## config.mk

```make
export PLATFORM = asap7
export DESIGN_NAME = ps2_frame_rx
export DESIGN_NICKNAME = d
export VERILOG_FILES = /design/src/rtl/ps2_frame_rx_pkg.sv /design/src/rtl/ps2_fall_det.sv /design/src/rtl/ps2_frame_rx.sv
export SDC_FILE = /design/constraint.sdc
export NUM_CORES = 1
export LEC_CHECK = 0
export BUFFER_PORTS_ARGS = -buffer_cell BUFx2_ASAP7_75t_R
export CORE_MARGIN = 1
export CORE_UTILIZATION = 50
export CORNER = WC
export CTS_CLUSTER_SIZE = 24
export DETAILED_ROUTE_END_ITERATION = 16
export GPL_TIMING_DRIVEN = 1
export PLACE_DENSITY = 0.75
export SLEW_MARGIN = 20
export SYNTH_ARGS = -nofsm -noshare
export SYNTH_HDL_FRONTEND = slang
export SYNTH_SLANG_ARGS = --single-unit
```

## constraint.sdc

```tcl
# times in ps, capacitances in fF
create_clock -name clk -period 470 [get_ports clk]
set_input_delay 0 -clock clk [delete_from_list [all_inputs] [get_ports clk]]
set_output_delay 0 -clock clk [all_outputs]
set_load 2 [all_outputs]
```

## src/rtl/ps2_frame_rx_pkg.sv

```systemverilog
// kbd_pkg: shared types and constants for the PS/2 keyboard receive path.
//   rx_state_t      - frame receiver FSM states
//   KBD_BREAK_CODE  - scan-code prefix announcing a key release
//   KBD_EXT_CODE    - scan-code prefix announcing an extended key
//   KBD_DATA_BITS   - payload bits per PS/2 frame
package kbd_pkg;

    typedef enum logic [1:0] {
        IDLE   = 2'd0,
        DATA   = 2'd1,
        PARITY = 2'd2,
        STOP   = 2'd3
    } rx_state_t;

    localparam logic [7:0] KBD_BREAK_CODE = 8'hF0;
    localparam logic [7:0] KBD_EXT_CODE   = 8'hE0;
    localparam int         KBD_DATA_BITS  = 8;

endpackage

```

## src/rtl/ps2_fall_det.sv

```systemverilog
// ps2_fall_det: falling-edge detector for an already-debounced PS/2 line.
//   clk   - system clock
//   reset - asynchronous, active-high reset
//   in    - filtered line level
//   fall  - combinational, high in the cycle the line is first seen low
// The previous-level register resets to 1 because PS/2 lines idle high,
// so leaving reset never produces a false edge.
module ps2_fall_det (
    input  logic clk,
    input  logic reset,
    input  logic in,
    output logic fall
);

    logic prev;

    always_ff @(posedge clk or posedge reset) begin
        if (reset) prev <= 1'b1;
        else       prev <= in;
    end

    assign fall = prev & ~in;

endmodule

```

## src/rtl/ps2_frame_rx.sv

```systemverilog
// ps2_frame_rx: PS/2 keyboard frame receiver.
// Shifts in start, 8 data bits (LSB first), odd parity and stop on each
// falling edge of the filtered PS/2 clock, then reports one outcome per
// frame as a registered one-cycle strobe.
//   clk, reset    - system clock, asynchronous active-high reset
//   kbd_clk_filt  - debounced PS/2 clock line
//   kbd_dat_filt  - debounced PS/2 data line
//   dout          - last good byte (held until the next good frame)
//   dout_new      - one-cycle strobe, dout updated
//   parity_err    - one-cycle strobe, parity failure
//   frame_err     - one-cycle strobe, bad stop bit or inter-edge timeout
//   is_break      - break-prefix flag, qualified by dout_new
//   is_ext        - extended-prefix flag, qualified by dout_new
// Build option: define KBD_BREAK_DECODE_EN to absorb F0/E0 prefix bytes
// and report them through is_break/is_ext on the following byte. Without
// it every good byte is delivered and both flags are tied low.
module ps2_frame_rx
    import kbd_pkg::*;
#(
    parameter int TIMEOUT_CYCLES = 100000
) (
    input  logic       clk,
    input  logic       reset,
    input  logic       kbd_clk_filt,
    input  logic       kbd_dat_filt,
    output logic [7:0] dout,
    output logic       dout_new,
    output logic       parity_err,
    output logic       frame_err,
    output logic       is_break,
    output logic       is_ext
);

    localparam int TO_W = $clog2(TIMEOUT_CYCLES);
    // Timeout fires on the edge where the counter becomes TIMEOUT_CYCLES-1.
    localparam logic [TO_W-1:0] TO_PRE = TO_W'(TIMEOUT_CYCLES - 2);

    rx_state_t                  state, state_n;
    logic [KBD_DATA_BITS-1:0]   shift, shift_n;
    logic [2:0]                 bit_cnt, bit_cnt_n;
    logic                       par, par_n;
    logic [TO_W-1:0]            to_cnt;
    logic                       fall, to_hit;
    logic                       good, perr, ferr;

    ps2_fall_det u_clk_fall (
        .clk   (clk),
        .reset (reset),
        .in    (kbd_clk_filt),
        .fall  (fall)
    );

    // A fall in the terminal cycle wins: the edge is still valid.
    assign to_hit = (state != IDLE) && !fall && (to_cnt == TO_PRE);

    always_ff @(posedge clk or posedge reset) begin
        if (reset) begin
            state   <= IDLE;
            shift   <= '0;
            bit_cnt <= '0;
            par     <= 1'b0;
            to_cnt  <= '0;
        end else begin
            state   <= state_n;
            shift   <= shift_n;
            bit_cnt <= bit_cnt_n;
            par     <= par_n;
            to_cnt  <= (fall || state == IDLE) ? '0 : to_cnt + TO_W'(1);
        end
    end

    always_comb begin
        state_n   = state;
        shift_n   = shift;
        bit_cnt_n = bit_cnt;
        par_n     = par;
        good      = 1'b0;
        perr      = 1'b0;
        ferr      = 1'b0;
        case (state)
            IDLE: begin
                // A high data bit on a fall is not a start bit; drop it.
                if (fall && !kbd_dat_filt) begin
                    state_n   = DATA;
                    bit_cnt_n = '0;
                end
            end
            DATA: begin
                if (fall) begin
                    shift_n   = {kbd_dat_filt, shift[KBD_DATA_BITS-1:1]};
                    bit_cnt_n = bit_cnt + 3'd1;
                    if (bit_cnt == 3'(KBD_DATA_BITS - 1)) begin
                        state_n   = PARITY;
                        bit_cnt_n = '0;
                    end
                end
            end
            PARITY: begin
                if (fall) begin
                    par_n   = kbd_dat_filt;
                    state_n = STOP;
                end
            end
            STOP: begin
                if (fall) begin
                    state_n = IDLE;
                    // Stop-bit error outranks parity; odd parity means the
                    // nine bits must XOR to 1.
                    if (!kbd_dat_filt)     ferr = 1'b1;
                    else if (!(^{shift, par})) perr = 1'b1;
                    else                   good = 1'b1;
                end
            end
            default: state_n = IDLE;
        endcase
        if (to_hit) begin
            state_n   = IDLE;
            bit_cnt_n = '0;
            ferr      = 1'b1;
        end
    end

`ifdef KBD_BREAK_DECODE_EN
    logic brk_pend, ext_pend;

    always_ff @(posedge clk or posedge reset) begin
        if (reset) begin
            dout       <= '0;
            dout_new   <= 1'b0;
            parity_err <= 1'b0;
            frame_err  <= 1'b0;
            is_break   <= 1'b0;
            is_ext     <= 1'b0;
            brk_pend   <= 1'b0;
            ext_pend   <= 1'b0;
        end else begin
            dout_new   <= 1'b0;
            is_break   <= 1'b0;
            is_ext     <= 1'b0;
            parity_err <= perr;
            frame_err  <= ferr;
            if (perr || ferr) begin
                // A corrupted sequence must not tag the next byte.
                brk_pend <= 1'b0;
                ext_pend <= 1'b0;
            end else if (good) begin
                if (shift == KBD_BREAK_CODE) begin
                    brk_pend <= 1'b1;
                end else if (shift == KBD_EXT_CODE) begin
                    ext_pend <= 1'b1;
                end else begin
                    dout     <= shift;
                    dout_new <= 1'b1;
                    is_break <= brk_pend;
                    is_ext   <= ext_pend;
                    brk_pend <= 1'b0;
                    ext_pend <= 1'b0;
                end
            end
        end
    end
`else
    always_ff @(posedge clk or posedge reset) begin
        if (reset) begin
            dout       <= '0;
            dout_new   <= 1'b0;
            parity_err <= 1'b0;
            frame_err  <= 1'b0;
        end else begin
            dout_new   <= good;
            parity_err <= perr;
            frame_err  <= ferr;
            if (good) dout <= shift;
        end
    end

    assign is_break = 1'b0;
    assign is_ext   = 1'b0;
`endif

endmodule
```

==> impl_metrics.toml, run 1 <==
[outcome]
status = "complete, but fails checks"
violations = "negative setup slack"

[timing]
fin_crit_sh = 1.007
setup_viol = 3
rsz0062_at_grt = "true"
slew-limit-headroom = 0.4048
fin_worst_skew_ps = 10.40
hold_violations = 0
clock.fmax_mhz = 2112
fin_ws_ps = -3.398
fin_crit_ps = 473.4
worst_pin_slew_ps = 190.5
setup_tns_ps = -6.453
slew_viol_final = 0

[floorplan]
die-height_um = 9.985
dieWidth_um = 9.985
start_util = 0.5130
core_area_sq_um = 62.15
die_area_sq_um = 99.70
boundaryPins = 17
rows = 29

[min_path]
holdCritPathClass = "in -> async"

[worst_setup_path]
rr_worst_depth = 7
arrival_ps = 532
critPathRequiredTime_ps = 529
cp_slowest_cell = "DFFASRHQNx1"
path_cells = "OR5x2 > BUFx3 > OR3x1 > OR3x1 > BUFx2 > XOR2x2 > AND2x2"
critPathCaptureType = "flip-flop"
start_kind = "flip-flop"
crit_top_cell = "OR3x1"
slowest_delay_ps = 105
crit_fanout = 4
crit_type = "reg -> reg"

[cts]
clk_latency_ps = 84
htree_levels = 2
cts.clk_slew.worst_paths_ps = 64
cts_tree = "done"
cts_buffer_depth = 2
root_buffer = "BUFx2"
cts_made_buffers = 5
cts.sinks = 43

[job]
drv_cap = 0

[logic_synthesis]
ys.flop_type = "DFFASRHQNx1"
async_flop_share = 1.000
syn_inst = 210
syn_avg_cell_area_sq_um = 0.1518
seq_area_frac_synth = 0.5112
synth_top_area_frac = 0.5112
ys_seq_elements = 43
yosysMostFrequentCell = "DFFASRHQNx1"
yosysUniqueCellTypes = 27
synth_top_cell_by_area = "DFFASRHQNx1"
synth.cell_area_sq_um = 31.89
ys_warn_count = 1
yosys-top-cells-count = "43 x DFFASRHQNx1, 27 x AND3x1, 22 x INVx1"
synth_area_leaders = "DFFASRHQNx1 51%, AND3x1 7.4%, AOI21x1 4.8%"

[global_routing]
grt_pass1_wl_um = 846
globalRoute.totalOverflow = 0
grt_max_degree = 30
grtUsageTotal = 0.06481
grt_pass1_vias = 1986

[detailed_routing]
wl_per_cell_um = 1.358
routed_wl_um = 493
antenna_left = 0
vias_per_cell = 5.915
first_pass_iters = 4
drt_iter0_markers = 27
vias = 2147
route.detailed.drc = 0

[placed_design]
port_buffers = 14
hpwl_um = 371.9
dpl.cell_count = 344
place_congestion = 0.5519
dp_slack_ps = 1.285

[pwr]
power_density_mw_per_mm2 = 8111
vdd_ir_drop_max_mv = 2.533
p_total_uw = 319.4
leakagePower_uw = 0.3930

[layout]
nFillCells = 336
layout.nets = 308
layout-drive-gt1-share = 0.3311
multiInputGateArea_sq_um = 13.95
fin_util = 0.6336
synthToLayoutAreaGrowth_pct = 23.50
regArea_sq_um = 16.30
fin_cells = 363
num_antenna_cells = 0
[flip-flops by register name, summed over array words and instances, names as in the netlist]
register         flops
state                2
u_clk_fall.prev      1
shift                8
to_cnt              17
dout                 8
dout_new             1
bit_cnt              3
par                  1
frame_err            1
parity_err           1
[per-stage QoR]
stage / cell area, sq um / hold slack (ps)
5_1_grt: 39.38 / 2.129
2_1_floorplan: 33.77 / -18.86
4_1_cts: 39.15 / 1.582
3_3_place_gp: 37.89 / 11.43
6_report: 39.38 / 4.321
3_5_place_dp: 37.89 / 11.58
[cells in the final DEF (no fill, tap or decap)]
master       instances
DFFASRHQNx1         43
AO22x1               1
OR4x1                2
TIEHIx1             43
INVx5                1
OA21x2               6
NAND2x1             14
AND4x1               1
TIELOx1              2
XNOR2x2              7
NAND2x2              1
XOR2x2               7
AND3x1              27
NOR2x1               7
OR2x4                2
INVx1               21
OR2x2                3
AOI21x1             13
AND2x2               9
OR3x1               17
AO21x1               4
INVx3                1
OAI21x1              6
OR5x2                1
INVx6                1
OR5x1                3
OA211x2              1
OR4x2                2
AND2x4               1
INVx2                1
BUFx3                3
BUFx2               54
[logic make-up (layout without fill, tap and decap cells)]
group,after synthesis,count (layout),synth area share
buffers and inverters,30,82,0.04847
xor gates and xnor gates,14,14,0.07042
and+or+nand+nor,90,90,0.2597
AOI/OAI and AO/OA,31,31,0.1075
DFF,43,43,0.5112
other,2,45,0.002743
[path summary, 6_finish.rpt]
check                                    start                        end  slack [ps]
max                        to_cnt[0]$_DFF_PP0_       to_cnt[11]$_DFF_PP0_          -3
min                                      reset        to_cnt[9]$_DFF_PP0_           4
max reg2reg                to_cnt[0]$_DFF_PP0_       to_cnt[11]$_DFF_PP0_          -3
min reg2reg                dout[7]$_DFFE_PP0P_        dout[7]$_DFFE_PP0P_          79
max in group asynchronous                reset       shift[5]$_DFFE_PP0P_         311
min in group clk                  kbd_clk_filt  u_clk_fall.prev$_DFF_PP1_          17
[cell type report]
class / instances / area share
clock buffers: 5 / 0.009256
clock inverters: 3 / 0.007405
inverters: 22 / 0.02481
multi-input cells: 135 / 0.3543
flip-flops and latches: 43 / 0.4139
well taps: 58 / 0.04295
tie cells: 45 / 0.04998
repair buffers: 52 / 0.09737
[worst max-delay path: cells and delay by family (launching register included)]
kind / cells / cell delay (ps)
buffers and inverters: 2 / 76
DFF: 1 / 105
xor gates and xnor gates: 1 / 50
and+or+nand+nor: 4 / 219
[per-layer routing]
| metal | routed length (um) | track usage |
|---|---|---|
| M3 | 263 | 0.1383 |
| M2 | 180 | 0.1385 |
| M4 | 39 | 0.02177 |
| M5 | 10 | 0.01585 |
| M6 | 0 | 0 |
| M7 | 0 | 0 |
[where the power goes]
| part | total, uW | internal (uW) | leakage [uW] | switching [uW] |
|---|---|---|---|---|
| Sequential | 118 | 102 | 0.102 | 16.7 |
| Clock | 41.5 | 12.0 | 0.00966 | 29.6 |
| Combinational | 159 | 78.2 | 0.282 | 81.0 |
| Total | 319 | 192 | 0.393 | 127 |
[timing repair]
item                                   CTS  global route
pin swaps                                5             3
setup endpoints to repair                3             4
hold buffers                             8             1
endpoints found under the hold margin   35             1
gates cloned                             0             0
setup buffers                            0             2
resized for setup                        1             1
No activity file was read; power rests on OpenSTA's default activity.
==> run 2, diff against run 1 <==
--- a/config.mk
+++ b/config.mk
@@ -5,14 +5,15 @@
 export SDC_FILE = /design/constraint.sdc
 export NUM_CORES = 1
 export LEC_CHECK = 0
-export BUFFER_PORTS_ARGS = -buffer_cell BUFx2_ASAP7_75t_R
 export CORE_MARGIN = 1
 export CORE_UTILIZATION = 50
 export CORNER = WC
 export CTS_CLUSTER_SIZE = 24
 export DETAILED_ROUTE_END_ITERATION = 16
+export DONT_BUFFER_PORTS = 1
 export GPL_TIMING_DRIVEN = 1
-export PLACE_DENSITY = 0.75
+export PLACE_DENSITY = 0.72
+export SETUP_SLACK_MARGIN = 30.0
 export SLEW_MARGIN = 20
 export SYNTH_ARGS = -nofsm -noshare
 export SYNTH_HDL_FRONTEND = slang
==> impl_metrics.toml, run 2 (synthesis results as in run 1) <==
[pwr]
leakagePower_uw = 0.3976
power_density_mw_per_mm2 = 9103
vdd_ir_drop_max_mv = 3.899

[worst_setup_path]
critPathRequiredTime_ps = 525
cp_slowest_cell = "DFFASRHQNx1"
crit_top_cell = "OR3x1"
path_cells = "OR5x2 > OR4x2 > OR3x1 > OR3x1 > XOR2x2 > AND2x4"
critPathCaptureType = "flip-flop"
crit_type = "reg -> reg"
crit_fanout = 2
cp_num_buf_inv = 0
crit_family = "simple AND/OR/NAND/NOR gates"
slowest_delay_ps = 103
arrival_ps = 525
start_kind = "flip-flop"

[global_routing]
grtUsageTotal = 0.06468
grt_max_degree = 29
grt_pass1_wl_um = 854
grt_pass1_vias = 1957
globalRoute.totalOverflow = 0

[detailed_routing]
first_pass_iters = 2
antenna_left = 0
vias = 2113
wl_m3_um = 261
highest_layer = "M5"
route.detailed.drc = 0
vias_per_cell = 5.821
dr_wl_m4_um = 34
drt_iter0_markers = 52
drt-m2-wl_um = 192
wl_per_cell_um = 1.388
routed_wl_um = 504

[timing]
slew_viol_final = 0
slew-limit-headroom = 0.4146
fin_crit_ps = 469.9
fin_crit_sh = 0.9998
worst_pin_slew_ps = 187.3
hold_violations = 0
rsz0062_at_grt = "true"
holdWs_ps = 3.031
fin_worst_skew_ps = 9.333
clock.fmax_mhz = 2128
setup_viol = 0

[layout]
top_regs = "to_cnt: 17 flops, dout: 8 flops, shift: 8 flops"
synthToLayoutAreaGrowth_pct = 24.33
largest_reg_flops = 17
num_antenna_cells = 0
layout-drive-gt1-share = 0.3377
largest_register = "to_cnt"
layout_commonest_cell = "BUFx2"
layout.nets = 308
final_cell_mix = "49 x BUFx2, 43 x DFFASRHQNx1, 43 x TIEHIx1"
design_area_sq_um = 39.64

[floorplan]
die_area_sq_um = 99.70
boundaryPins = 17
die-height_um = 9.985
core_area_sq_um = 62.15
start_util = 0.5130
rows = 29
dieWidth_um = 9.985

[cts]
clk_latency_ps = 80
cts.clk_slew.worst_paths_ps = 60
cts_made_buffers = 5
root_buffer = "BUFx2"
cts.sinks = 43
cts_buffer_depth = 2
cts_tree = "done"
htree_levels = 2

[placed_design]
place_congestion = 0.5492
port_buffers = 0
hpwl_um = 369.7
place_area_sq_um = 36.96

[outcome]
status = "finished clean"

[min_path]
holdCritPathClass = "in -> async"

[job]
drv_cap = 0
-- run 2: cell types whose count changed in the layout (fill, tap and decap cells not counted) --
cell	change
BUFx2	-5
BUFx3	+3
BUFx6f	+3
INVx1	-1
INVx2	+1
INVx3	+1
INVx5	-1
INVx6	-1
NOR2x1	-1
NOR2x2	+1
-- run 2: repair_timing --
| item | in CTS | in global routing |
|---|---|---|
| hold endpoints to repair | 45 | 2 |
| endpoints found under the setup margin | 16 | 18 |
| setup buffers | 6 | 3 |
| hold buffers | 13 | 2 |
| resized for setup | 5 | 4 |
| pin swaps | 12 | 7 |
-- run 2: tightest hold or removal path: cells and delay by family --
| kind | cells | cell delay (ps) |
|---|---|---|
| buf+inv | 5 | 141 |
-- run 2: cell type report --
type,count,area (sq um)
Inverter,22,0.9914
Clock inverter,2,0.1458
Clock buffer,6,0.4374
Multi-Input combinational cell,135,14.01
Fill cell,332,22.51
Tap cell,58,1.691
Timing Repair Buffer,52,4.097
Tie cell,45,1.968
Sequential cell,43,16.30
-- run 2: routing by layer --
layer,track usage,up-vias
M1,-,839
M2,0.1451,1174
M3,0.1308,85
M4,0.01726,15
M5,0.02271,0
M6,0,0
M7,0,-
-- run 2: final timing paths --
kind	from	end	slack, ps	cells after the start
worst max-delay path	to_cnt[0]$_DFF_PP0_	to_cnt[16]$_DFF_PP0_	0.1	6
worst min-delay path	reset	dout[4]$_DFFE_PP0P_	3	5
worst max register to register	to_cnt[0]$_DFF_PP0_	to_cnt[16]$_DFF_PP0_	0.1	6
worst min register to register	dout[5]$_DFFE_PP0P_	dout[5]$_DFFE_PP0P_	81	1
max in group asynchronous	reset	u_clk_fall.prev$_DFF_PP1_	343	5
min in group clk	kbd_clk_filt	u_clk_fall.prev$_DFF_PP1_	15	5
-- run 2: power breakdown --
| part | switching, uW | internal, uW |
|---|---|---|
| registers | 17.4 | 102 |
| logic | 92.2 | 111 |
| clock network | 26.6 | 11.7 |
-- run 2: through the flow --
stage | total power, uW | worst slack, ps | setup TNS (ps) | util | cells
3_5_place_dp | 273.9 | 0.4237 | 0 | 0.5947 | 331
6_report | 360.9 | 0.1062 | 0 | 0.6378 | 363
5_1_grt | 374.7 | -6.704 | -15.88 | 0.6378 | 363
4_1_cts | 346.8 | -1.823 | -1.823 | 0.6289 | 358
2_1_floorplan | 252.9 | -52.69 | -58.99 | - | 253
3_3_place_gp | 271.9 | 5.358 | 0 | 0.5947 | 331
